Note: the PDK is modified. The flow below ran on IHP SG13G2 with a modified .lib file, in which the cells' delays, pin capacitances and power were randomly rescaled. The results are therefore not those of the original IHP SG13G2. The other PDK files (.lef, .gds, wire RC) are unchanged.

==> src/rtl/bitwise_unit_pipe.sv <==
// -----------------------------------------------------------------------------
// bitwise_unit_pipe
//   Registered, handshaked bitwise logic unit. Each accepted beat computes one
//   of eight bitwise operations on a and either b or the accumulator (chain
//   mode). The result is pushed into a DEPTH-entry output FIFO that absorbs
//   downstream backpressure. zr/ng status flags describe the FIFO head.
//
// Parameters
//   WIDTH : operand/result width in bits (>=1)
//   DEPTH : output FIFO entries (power of two, >=2)
//
// Ports
//   clk       : system clock, all state on the rising edge
//   rst_n     : asynchronous active-low reset
//   in_valid  : operand beat presented
//   in_ready  : unit can accept a beat this cycle (combinational on out_ready)
//   a, b      : operands (b ignored when chain=1)
//   op        : operation select
//   chain     : use the accumulator as operand b
//   out_valid : FIFO head valid
//   out_ready : consumer takes the head this cycle
//   out       : result at FIFO head (0 when empty)
//   zr, ng    : head == 0, head MSB
//   count     : current FIFO occupancy
// -----------------------------------------------------------------------------
module bitwise_unit_pipe #(
   parameter int WIDTH = 16,
   parameter int DEPTH = 2
) (
   input  logic                     clk,
   input  logic                     rst_n,
   input  logic                     in_valid,
   output logic                     in_ready,
   input  logic [WIDTH-1:0]         a,
   input  logic [WIDTH-1:0]         b,
   input  logic [2:0]               op,
   input  logic                     chain,
   output logic                     out_valid,
   input  logic                     out_ready,
   output logic [WIDTH-1:0]         out,
   output logic                     zr,
   output logic                     ng,
   output logic [$clog2(DEPTH):0]   count
);

   localparam int AW = $clog2(DEPTH);
   localparam int CW = AW + 1;
   localparam logic [CW-1:0] FULL_C = CW'(DEPTH);

   logic [WIDTH-1:0] r_mem [DEPTH];
   logic [WIDTH-1:0] r_acc;
   logic [AW-1:0]    r_wptr;
   logic [AW-1:0]    r_rptr;
   logic [CW-1:0]    r_count;

   logic             w_push;
   logic             w_pop;
   logic [WIDTH-1:0] w_bo;
   logic [WIDTH-1:0] w_res;
   logic [WIDTH-1:0] w_head;

   function automatic logic [WIDTH-1:0] f_logic(input logic [2:0]       sel,
                                                input logic [WIDTH-1:0] x,
                                                input logic [WIDTH-1:0] y);
      logic [WIDTH-1:0] r;
      r = '0;
      unique case (sel)
         3'b000:  r = x & y;
         3'b001:  r = x | y;
         3'b010:  r = x ^ y;
         3'b011:  r = ~(x & y);
         3'b100:  r = ~(x | y);
         3'b101:  r = ~(x ^ y);
         3'b110:  r = ~x;
         default: r = x;
      endcase
      return r;
   endfunction

   assign w_bo  = chain ? r_acc : b;
   assign w_res = f_logic(op, a, w_bo);

   // A full FIFO can still accept when the head leaves on the same edge.
   assign out_valid = (r_count != '0);
   assign in_ready  = (r_count < FULL_C) || out_ready;
   assign w_push    = in_valid && in_ready;
   assign w_pop     = out_valid && out_ready;

   // Head is masked to zero when empty so stale storage never leaks out.
   assign w_head = r_mem[r_rptr];
   assign out    = out_valid ? w_head : '0;
   assign zr     = (out == '0);
   assign ng     = out[WIDTH-1];
   assign count  = r_count;

   // Control state: pointers, occupancy, accumulator
   always_ff @(posedge clk or negedge rst_n) begin
      if (!rst_n) begin
         r_wptr  <= '0;
         r_rptr  <= '0;
         r_count <= '0;
         r_acc   <= '0;
      end else begin
         if (w_push) begin
            r_wptr <= r_wptr + AW'(1);
            r_acc  <= w_res;
         end
         if (w_pop) begin
            r_rptr <= r_rptr + AW'(1);
         end
         unique case ({w_push, w_pop})
            2'b10:   r_count <= r_count + CW'(1);
            2'b01:   r_count <= r_count - CW'(1);
            default: r_count <= r_count;
         endcase
      end
   end

   // FIFO storage: data only, written at the tail on accept
   always_ff @(posedge clk) begin
      if (w_push) begin
         r_mem[r_wptr] <= w_res;
      end
   end

endmodule
==> config.mk <==
export PLATFORM = ihp-sg13g2
export DESIGN_NAME = bitwise_unit_pipe
export DESIGN_NICKNAME = d
export VERILOG_FILES = /design/src/rtl/bitwise_unit_pipe.sv
export SDC_FILE = /design/constraint.sdc
export NUM_CORES = 1
export LEC_CHECK = 0
export BUFFER_PORTS_ARGS = -buffer_cell sg13g2_buf_2
export CORE_UTILIZATION = 25
export CTS_BUF_LIST = sg13g2_buf_4 sg13g2_buf_8 sg13g2_buf_16
export DETAILED_ROUTE_END_ITERATION = 12
export GPL_TIMING_DRIVEN = 0
export LIB_FILES = /design/modified/sg13g2_stdcell_typ_1p20V_25C.lib
export PLACE_DENSITY = 0.4
export RECOVER_POWER = 50
export SYNTH_ARGS = -nofsm -noshare
export SYNTH_HDL_FRONTEND = slang
export SYNTH_SLANG_ARGS = --single-unit
==> constraint.sdc <==
create_clock -name clk -period 0.8 [get_ports clk]
set_input_delay 0.08 -clock clk [delete_from_list [all_inputs] [get_ports clk]]
set_output_delay 0.08 -clock clk [all_outputs]
set_load 0.05 [all_outputs]
==> ihp-sg13g2_excerpts/config.mk <==
# Some lines of ihp-sg13g2/config.mk
# A value set with ?= is a default, which the design's own settings replace.
export DONT_USE_CELLS += \
sg13g2_lgcp_1 \
sg13g2_sighold \
sg13g2_slgcp_1 \
sg13g2_dfrbp_2
export IO_PLACER_V ?= Metal2
export IO_PLACER_H ?= Metal3
export CORE_MARGIN ?= 17.5
export PLACE_DENSITY ?= 0.65
export MIN_ROUTING_LAYER    ?= Metal2
export MAX_ROUTING_LAYER    ?= Metal5
==> ihp-sg13g2_excerpts/tech.lef <==
# Some lines of ihp-sg13g2/lef/sg13g2_tech.lef
LAYER Metal1
  TYPE ROUTING ;
  DIRECTION HORIZONTAL ;
  PITCH 0.42 ;
  WIDTH 0.16 ;
END Metal1
LAYER Metal2
  TYPE ROUTING ;
  DIRECTION VERTICAL ;
  PITCH 0.48 ;
  WIDTH 0.20 ;
END Metal2
LAYER Metal3
  TYPE ROUTING ;
  DIRECTION HORIZONTAL ;
  PITCH 0.42 ;
  WIDTH 0.20 ;
END Metal3
LAYER Metal4
  TYPE ROUTING ;
  DIRECTION VERTICAL ;
  PITCH 0.48 ;
  WIDTH 0.20 ;
END Metal4
LAYER Metal5
  TYPE ROUTING ;
  DIRECTION HORIZONTAL ;
  PITCH 0.42 ;
  WIDTH 0.20 ;
END Metal5
# Some lines of ihp-sg13g2/lef/sg13g2_stdcell.lef
SITE CoreSite
  CLASS CORE ;
  SIZE 0.48 BY 3.78 ;
END CoreSite
==> ihp-sg13g2_excerpts/setRC.tcl <==
# Some lines of ihp-sg13g2/setRC.tcl
# kohm/um and pF/um, for estimates until the routed wires are extracted.
set_layer_rc -layer Metal2 -resistance 2.53519E-03 -capacitance 1.69121E-04
set_layer_rc -layer Metal3 -resistance 1.54329E-03 -capacitance 1.82832E-04
set_layer_rc -layer Metal4 -resistance 6.31424E-04 -capacitance 1.66454E-04
set_layer_rc -layer Metal5 -resistance 6.84051E-04 -capacitance 8.57431E-05
set_wire_rc -signal -resistance 2.07259E-03 -capacitance 1.73072E-04
set_wire_rc -clock -resistance 2.48603E-03 -capacitance 1.44812E-04
==> ihp-sg13g2_excerpts/modified/cells.lib <==
/* modified .lib (not the original values) */
/* An excerpt, not the whole library; the values are the modified ones that the flow read. It holds,
   for a selection of cell families, the type with the most total area after synthesis. It also
   covers part of the worst setup path after synthesis. Some of that path's arcs have their delay
   table, with only the index points near the path's slews and loads. Of an arc's conditions, only
   those that set its delay on the path are kept. Further tables are examples, with their first few
   index points only. Everything else is left out. */
/* /design/modified/sg13g2_stdcell_typ_1p20V_25C.lib (modified) */
library (sg13g2_stdcell_typ_1p20V_25C) {
  delay_model : table_lookup;
  capacitive_load_unit (1,pf);
  leakage_power_unit : "1pW";
  time_unit : "1ns";
  voltage_unit : "1V";
  nom_voltage : 1.2;
  power_lut_template (POWER_7x7ds1) {
    variable_1 : input_transition_time;
    variable_2 : total_output_net_capacitance;
  }
  lu_table_template (TIMING_DELAY_7x7ds1) {
    variable_1 : input_net_transition;
    variable_2 : total_output_net_capacitance;
  }
  power_lut_template (passive_POWER_7x1ds1) {
    variable_1 : input_transition_time;
  }
  cell (sg13g2_a21oi_1) {
    area : 9.072;
    cell_leakage_power : 217.506;
    pin (Y) {
      direction : "output";
      function : "!((A1*A2)+B1)";
      timing () {
        related_pin : "B1";
        timing_sense : negative_unate;
        timing_type : combinational;
        when : "(A1 * !A2)";
        cell_fall (TIMING_DELAY_7x7ds1) {
          index_1 ("0.0186, 0.0966, 0.174");
          index_2 ("0.0234, 0.039, 0.0648");
          values ( \
            "0.0609695, 0.0894456, 0.136493", \
            "0.0988289, 0.129791, 0.177672", \
            "0.127116, 0.163415, 0.215719" \
          );
        }
      }
    }
    pin (A1) {
      direction : "input";
      capacitance : 0.00244128;
    }
    pin (A2) {
      direction : "input";
      capacitance : 0.00247009;
    }
    pin (B1) {
      direction : "input";
      capacitance : 0.00233141;
    }
  }
  cell (sg13g2_and3_1) {
    area : 12.7008;
    cell_leakage_power : 211.193;
    pin (X) {
      direction : "output";
      function : "(A*B*C)";
    }
    pin (A) {
      direction : "input";
      capacitance : 0.00223143;
    }
    pin (B) {
      direction : "input";
      capacitance : 0.00221268;
    }
    pin (C) {
      direction : "input";
      capacitance : 0.00221978;
    }
  }
  cell (sg13g2_and4_1) {
    area : 14.5152;
    pin (X) {
      direction : "output";
      function : "(A*B*C*D)";
      timing () {
        related_pin : "D";
        timing_sense : positive_unate;
        timing_type : combinational;
        cell_rise (TIMING_DELAY_7x7ds1) {
          index_1 ("0.0186, 0.0966, 0.174");
          index_2 ("0.0234, 0.039, 0.0648");
          values ( \
            "0.255892, 0.308248, 0.391488", \
            "0.288475, 0.340685, 0.424088", \
            "0.313285, 0.365483, 0.44893" \
          );
        }
      }
    }
    pin (A) {
      direction : "input";
      capacitance : 0.0020854;
    }
    pin (B) {
      direction : "input";
      capacitance : 0.0021963;
    }
    pin (C) {
      direction : "input";
      capacitance : 0.00219225;
    }
    pin (D) {
      direction : "input";
      capacitance : 0.00219925;
    }
  }
  cell (sg13g2_buf_1) {
    area : 7.2576;
    cell_leakage_power : 147.825;
    pin (X) {
      direction : "output";
      function : "A";
    }
    pin (A) {
      direction : "input";
      capacitance : 0.00212759;
    }
  }
  cell (sg13g2_buf_4) {
    area : 14.5152;
    pin (X) {
      direction : "output";
      function : "A";
      timing () {
        related_pin : "A";
        timing_sense : positive_unate;
        timing_type : combinational;
        cell_rise (TIMING_DELAY_7x7ds1) {
          index_1 ("0.0186, 0.0966");
          index_2 ("0.001, 0.0936");
          values ( \
            "0.0538557, 0.111319", \
            "0.0855471, 0.143909" \
          );
        }
      }
    }
    pin (A) {
      direction : "input";
      capacitance : 0.00348002;
    }
  }
  cell (sg13g2_dfrbpq_1) {
    area : 48.9888;
    cell_leakage_power : 638.145;
    pin (Q) {
      direction : "output";
      function : "IQ";
      timing () {
        related_pin : "CLK";
        timing_sense : non_unate;
        timing_type : rising_edge;
        cell_fall (TIMING_DELAY_7x7ds1) {
          index_1 ("0.0186, 0.0966, 0.174");
          index_2 ("0.039, 0.0648, 0.108");
          values ( \
            "0.229107, 0.282807, 0.372666", \
            "0.264707, 0.318379, 0.408095", \
            "0.28841, 0.342065, 0.431779" \
          );
        }
      }
    }
    pin (CLK) {
      direction : "input";
      capacitance : 0.00218805;
      internal_power () {
        rise_power (passive_POWER_7x1ds1) {
          index_1 ("0.0186, 0.0966, 0.174");
          values ( \
            "0.00806416, 0.00778216, 0.00780144" \
          );
        }
      }
    }
    pin (D) {
      direction : "input";
      capacitance : 0.0011215;
    }
    pin (RESET_B) {
      direction : "input";
      capacitance : 0.00401846;
    }
    ff (IQ,IQN) {
      clear : "RESET_B'";
      clocked_on : "CLK";
      next_state : "D";
    }
  }
  cell (sg13g2_inv_1) {
    area : 5.4432;
    cell_leakage_power : 69.9336;
    pin (Y) {
      direction : "output";
      function : "!(A)";
      timing () {
        related_pin : "A";
        timing_sense : negative_unate;
        timing_type : combinational;
        cell_rise (TIMING_DELAY_7x7ds1) {
          index_1 ("0.0186, 0.0966, 0.174");
          index_2 ("0.001, 0.0234, 0.039");
          values ( \
            "0.0193308, 0.0798031, 0.120449", \
            "0.0374434, 0.119736, 0.162001", \
            "0.0464917, 0.151368, 0.198563" \
          );
        }
      }
    }
    pin (A) {
      direction : "input";
      capacitance : 0.00212191;
    }
  }
  cell (sg13g2_mux2_1) {
    area : 18.144;
    cell_leakage_power : 263.583;
    pin (X) {
      direction : "output";
      function : "(!S*A0)+(S*A1)";
      timing () {
        related_pin : "A0";
        timing_sense : positive_unate;
        timing_type : combinational;
        cell_rise (TIMING_DELAY_7x7ds1) {
          index_1 ("0.0186, 0.0966, 0.174");
          index_2 ("0.001, 0.0234, 0.039");
          values ( \
            "0.080873, 0.153164, 0.198604", \
            "0.117227, 0.189858, 0.235397", \
            "0.141965, 0.215511, 0.261196" \
          );
        }
      }
    }
    pin (A0) {
      direction : "input";
      capacitance : 0.00189077;
    }
    pin (A1) {
      direction : "input";
      capacitance : 0.00196153;
    }
    pin (S) {
      direction : "input";
      capacitance : 0.00343421;
    }
  }
  cell (sg13g2_nand2_1) {
    area : 7.2576;
    cell_leakage_power : 161.679;
    pin (Y) {
      direction : "output";
      function : "!(A*B)";
      timing () {
        related_pin : "A";
        timing_sense : negative_unate;
        timing_type : combinational;
        cell_rise (TIMING_DELAY_7x7ds1) {
          index_1 ("0.0186, 0.0966, 0.174");
          index_2 ("0.001, 0.0234, 0.039");
          values ( \
            "0.0159026, 0.0608022, 0.0910672", \
            "0.0305939, 0.0906591, 0.122004", \
            "0.0379255, 0.114316, 0.149404" \
          );
        }
      }
      internal_power () {
        related_pin : "B";
        rise_power (POWER_7x7ds1) {
          index_1 ("0.0186, 0.0966, 0.174");
          index_2 ("0.001, 0.0234");
          values ( \
            "0.00115089, 0.00123794", \
            "0.00106088, 0.00115762", \
            "0.00112952, 0.00112124" \
          );
        }
      }
    }
    pin (A) {
      direction : "input";
      capacitance : 0.00193357;
    }
    pin (B) {
      direction : "input";
      capacitance : 0.00199534;
    }
  }
  cell (sg13g2_nor2_1) {
    area : 7.2576;
    pin (Y) {
      direction : "output";
      function : "!(A+B)";
      timing () {
        related_pin : "A";
        timing_sense : negative_unate;
        timing_type : combinational;
        cell_rise (TIMING_DELAY_7x7ds1) {
          index_1 ("0.0186, 0.0966");
          index_2 ("0.001, 0.0234");
          values ( \
            "0.0310414, 0.127959", \
            "0.0485518, 0.15099" \
          );
        }
      }
    }
    pin (A) {
      direction : "input";
      capacitance : 0.00240214;
    }
    pin (B) {
      direction : "input";
      capacitance : 0.00230606;
    }
  }
  cell (sg13g2_nor3_1) {
    area : 9.072;
    cell_leakage_power : 97.9366;
    pin (Y) {
      direction : "output";
      function : "!(A+B+C)";
    }
    pin (A) {
      direction : "input";
      capacitance : 0.00237867;
    }
    pin (B) {
      direction : "input";
      capacitance : 0.00238759;
    }
    pin (C) {
      direction : "input";
      capacitance : 0.00229002;
    }
  }
  cell (sg13g2_o21ai_1) {
    area : 9.072;
    cell_leakage_power : 189.96;
    pin (Y) {
      direction : "output";
      function : "!((A1+A2)*B1)";
      timing () {
        related_pin : "A1";
        timing_sense : negative_unate;
        timing_type : combinational;
        cell_rise (TIMING_DELAY_7x7ds1) {
          index_1 ("0.0186, 0.0966");
          index_2 ("0.001, 0.0234, 0.039");
          values ( \
            "0.0614942, 0.205737, 0.304505", \
            "0.0877204, 0.235549, 0.334578" \
          );
        }
      }
      internal_power () {
        related_pin : "B1";
        rise_power (POWER_7x7ds1) {
          index_1 ("0.0186, 0.0966, 0.174");
          index_2 ("0.001, 0.0234, 0.039");
          values ( \
            "0.0009839, 0.00128227, 0.00127784", \
            "0.000894797, 0.00114514, 0.00116778", \
            "0.000980941, 0.0010611, 0.00114032" \
          );
        }
      }
    }
    pin (A1) {
      direction : "input";
      capacitance : 0.00289953;
    }
    pin (A2) {
      direction : "input";
      capacitance : 0.00287292;
    }
    pin (B1) {
      direction : "input";
      capacitance : 0.00276028;
    }
  }
  cell (sg13g2_or4_1) {
    area : 14.5152;
    cell_leakage_power : 167.547;
    pin (X) {
      direction : "output";
      function : "(A+B+C+D)";
      timing () {
        related_pin : "A";
        timing_sense : positive_unate;
        timing_type : combinational;
        cell_fall (TIMING_DELAY_7x7ds1) {
          index_1 ("0.174, 0.3294");
          index_2 ("0.001, 0.0234");
          values ( \
            "0.231399, 0.318971", \
            "0.259576, 0.349301" \
          );
        }
      }
    }
    pin (A) {
      direction : "input";
      capacitance : 0.00253609;
    }
    pin (B) {
      direction : "input";
      capacitance : 0.00244721;
    }
    pin (C) {
      direction : "input";
      capacitance : 0.0024151;
    }
    pin (D) {
      direction : "input";
      capacitance : 0.00233464;
    }
  }
  cell (sg13g2_tiehi) {
    area : 7.2576;
    cell_leakage_power : 94.0671;
    pin (L_HI) {
      direction : "output";
      function : "1";
    }
  }
  cell (sg13g2_xnor2_1) {
    area : 14.5152;
    cell_leakage_power : 381.743;
    pin (Y) {
      direction : "output";
      function : "!(A^B)";
      timing () {
        related_pin : "A";
        timing_sense : non_unate;
        timing_type : combinational;
        cell_rise (TIMING_DELAY_7x7ds1) {
          index_1 ("0.0186, 0.0966");
          index_2 ("0.001, 0.0234, 0.039");
          values ( \
            "0.0522203, 0.178958, 0.265293", \
            "0.0786603, 0.20984, 0.296524" \
          );
        }
      }
    }
    pin (A) {
      direction : "input";
      capacitance : 0.004385;
    }
    pin (B) {
      direction : "input";
      capacitance : 0.00396888;
    }
  }
}
(results with the modified .lib)
The excerpt's cells in the synthesized netlist

Instances and area:

| library cell     | number | area (µm²) |
|---|---|---|
| dfrbpq_1         | 52     | 2,547.4 |
| o21ai_1          | 68     | 616.9 |
| nand2_1          | 81     | 587.9 |
| nor3_1           | 35     | 317.5 |
| mux2_1           | 17     | 308.4 |
| a21oi_1          | 32     | 290.3 |
| or4_1            | 16     | 232.2 |
| buf_1            | 30     | 217.7 |
| and3_1           | 15     | 190.5 |
| buf_4            | 11     | 159.7 |
| nor2_1           | 19     | 137.9 |
| inv_1            | 20     | 108.9 |
| xnor2_1          | 2      | 29.0 |
| and4_1           | 1      | 14.5 |
| tiehi            | 1      | 7.3 |
| other types (11) | 76     | 910.8 |
| all cells        | 476    | 6,677.0 |

Slew, load and delay along the worst setup path after synthesis

OpenSTA, ideal clock, no wires.

Kind: flip-flop to output port
Launch clock arrival: 0.0000 ns

Arcs:

| library cell | timing arc | edge in and out | input slew (ns) | fanout | output load (pF) | arc delay (ns) |
|---|---|---|---|---|---|---|
| dfrbpq_1     | CLK -> Q   | rise -> fall    | 0.0000          | 2      | 0.0524           | 0.2486 |
| buf_2        | A -> X     | fall -> fall    | 0.1552          | 7      | 0.0165           | 0.1042 |
| nor2_1       | A -> Y     | fall -> rise    | 0.0323          | 1      | 0.0036           | 0.0456 |
| buf_4        | A -> X     | rise -> rise    | 0.0558          | 9      | 0.0213           | 0.0816 |
| a21oi_1      | B1 -> Y    | rise -> fall    | 0.0302          | 2      | 0.0525           | 0.1202 |
| or4_1        | A -> X     | fall -> fall    | 0.2531          | 1      | 0.0023           | 0.2510 |
| nor4_1       | C -> Y     | fall -> rise    | 0.0438          | 1      | 0.0022           | 0.0890 |
| and4_1       | D -> X     | rise -> rise    | 0.0884          | 1      | 0.0500           | 0.3728 |

Arrival time: 1.3130 ns
Data required time: 0.7200 ns
Path slack: -0.5930 ns

(results with the modified .lib)
==> results.py <==
metrics = {
    "outcome": {
        "status": "complete, but fails checks",
        "violations": "negative setup slack",
    },
    "place": {
        "post-place-ws_ps": -679,
        "gp_congestion": 0.486,
        "port_buffers": 60,
        "dpl.hpwl_microns": 15200,
    },
    "timing": {
        "hold_viol_final": 0,
        "drv_fanout": 0,
        "min_period_ps": 1240,
        "hold_ws_ps": 108,
        "finalCritPeriodShare_pct": 155,
        "drv_slew": 0,
        "setup_viol": 62,
        "worst_pin_slew_ps": 167,
        "slew_headroom_pct": 93.3,
        "clock.fmax_mhz": 805,
        "setup_slack_ps": -443,
        "rsz0062_at_grt": "true",
        "finClkSkew_ps": 1.14,
    },
    "die": {
        "die_w_microns": 198,
        "start_util_pct": 25.8,
        "fp-row-count": 42,
        "boundaryPins": 62,
        "dieArea_sq_mm": 0.0394,
        "core_region_area_sq_mm": 0.0258,
        "die_h_microns": 198,
        "nWellTaps": 0,
    },
    "cells_and_area": {
        "n_fill_cell": 1704,
        "drive_gt1_share_pct": 36.1,
        "multi_input_comb_area_sq_mm": 0.00372,
        "areaGrowthSynthToFinish_pct": 44.9,
        "n_antenna_cell": 0,
        "ff_latch_area_sq_mm": 0.00257,
        "nNetsFinal": 691,
    },
    "clocking": {
        "cts_root_buf": "buf_8",
        "clock_latency_ps": 130,
        "cts_tree": "done",
        "path_clk_slew_ps": 20,
        "post_cts_hold_buffer_count": 0,
        "numCtsBuffers": 9,
        "cts_max_path_buffers": 2,
        "cts.sinks": 52,
        "htreeDepth": 3,
    },
    "min_path": {
        "min_path_type": "input port to flop",
    },
    "route": {
        "route.layer.metal2.wl_microns": 10100,
        "route.detailed.wl_per_inst_microns": 29.8,
        "firstDrtPassIters": 4,
        "drcViolationCount": 0,
        "drt_iter0_drc": 242,
        "wl_metal4_microns": 664,
        "routed.top_layer": "Metal4",
        "wl_metal3_microns": 8720,
        "detail-route-antenna-nets": 0,
        "wirelength_microns": 19500,
        "routed-via-count": 3870,
        "vias_per_cell": 5.93,
    },
    "yosys": {
        "yosys.area.top_type_share_pct": 38.2,
        "ys_types": 26,
        "syn_area_sq_mm": 0.00668,
        "synth.area.top_cells": "dfrbpq_1 38%, o21ai_1 9.2%, nand2_1 8.8%, nor3_1 4.8%, mux2_1 4.6%",
        "synth_seq_area_share_pct": 38.2,
        "ys.warnings.count": 1,
        "avgSynthCellArea_sq_um": 14.0,
        "synth_largest_area_cell": "dfrbpq_1",
        "ys_ff_latch": 52,
        "netlist_instances": 476,
    },
    "critical_path": {
        "criticalPathCategory": "flop to output port",
        "start_kind": "flop",
        "cp_data_arrival_time_ps": 1160,
        "cp-end-kind": "output port",
        "critPathMaxFanout": 5,
        "worstPathRequired_ps": 720,
    },
    "global_routing": {
        "grt_pass1_vias": 4058,
        "grt_start_max_net_pins": 9,
        "track_usage_pct": 6.62,
        "grt_pass1_wl_microns": 29100,
        "grt_antenna_before_repair": 0,
        "grt_overflow": 0,
    },
    "power_and_ir_drop": {
        "leakage_nw": 1710,
        "power-per-cell-area_mw_per_mm2": 1320,
        "vdd_drop_max_mv": 24.8,
    },
    "job": {
        "maxCapViolCount": 0,
    },
}
==> critical path: stages, from the launching register on <==
cell	delay, ps
dfrbpq_2	170
buf_8	60
buf_16	50
nand2_2	20
a21oi_2	50
or4_1	230
nor4_2	130
and4_2	240
buf_8	70
==> flip-flops by register name, summed over array words and instances (netlist names) <==
register and cells:
r_mem 32, r_acc 16, count 2, r_rptr 1, r_wptr 1
==> routing by layer <==
metal   global-route usage [%]  up-vias
Metal3                    10.6       90
Metal2                    16.5     1767
Metal1                       -     2013
Metal5                       0        -
Metal4                       0        0
==> path summary, 6_finish.rpt <==
check,slack (ps),startpoint,cells past startpoint,endpoint
worst max register to register,-150,r_acc[0],6,r_mem[1][0]
worst max-delay path,-440,r_rptr,8,zr
max in group asynchronous,310,rst_n,3,r_wptr
worst min-delay path,110,in_valid,2,count[0]
worst min register to register,240,r_acc[13],2,r_acc[13]
min in group asynchronous,180,rst_n,1,r_rptr
==> per-stage QoR <==
stage	util [%]	instances	instance area, sq um	power, mW	TNS [ps]
finish	37.4	653	9670	12.8	-7180
global route	37.4	653	9670	13.6	-10950
CTS	35.7	643	9220	11.9	-9040
detailed placement	31.5	600	8140	9.06	-25060
global placement	30.6	567	7910	8.87	-13370
floorplan	-	507	7360	7.48	-5650
==> Yosys cell counts (all sizes together) <==
cell    count
and4        1
a22oi       1
nand2      81
or2        17
nor4        3
xnor2       2
dfrbpq     52
buf        54
and2        1
inv        20
nand3       1
nor2b       3
a21oi      32
a221oi     16
a21o       15
tiehi       1
o21ai      68
nor2       19
nand2b      6
mux2       17
nor3       35
or4        16
and3       15
==> layout by cell type, fill, tap and decap left out, types with 21 or more instances in the layout <==
| cell type | count |
|---|---|
| o21ai_1 | 68 |
| nand2_1 | 44 |
| tiehi | 32 |
| nand2_2 | 37 |
| buf_2 | 71 |
| inv_1 | 21 |
| buf_8 | 45 |
| dfrbpq_1 | 42 |
| buf_1 | 45 |
| nor3_1 | 34 |
==> power breakdown <==
group	internal (mW)	switching (mW)
clock	0.806	0.593
sequential	3.71	0.397
combinational	3.73	3.51
==> final cells by class <==
type                       instances  area share (%)
tie                               32            2.40
buffer                            50            9.40
timing repair buffer             137            19.5
multi-input combinational        349            38.5
inverter                          20            1.33
clock buffer                       9            2.19
clock inverter                     4           0.225
sequential                        52            26.5
==> cell families (layout without fill, tap and decap cells) <==
group           Yosys count  after routing  share of synthesized area, %
simple gates            198            198                          26.5
mux                      17             17                          4.62
compound gates          132            132                          20.1
xor+xnor                  2              2                         0.435
flops                    52             52                          38.2
other cells               1             32                         0.109
buf+inv                  74            220                          10.1
==> timing repair <==
item,in CTS,in global routing
setup endpoints to repair,68,65
setup buffers,34,13
pin swaps,31,24
gates resized for setup,127,54
(Power assumes the default switching activity.)
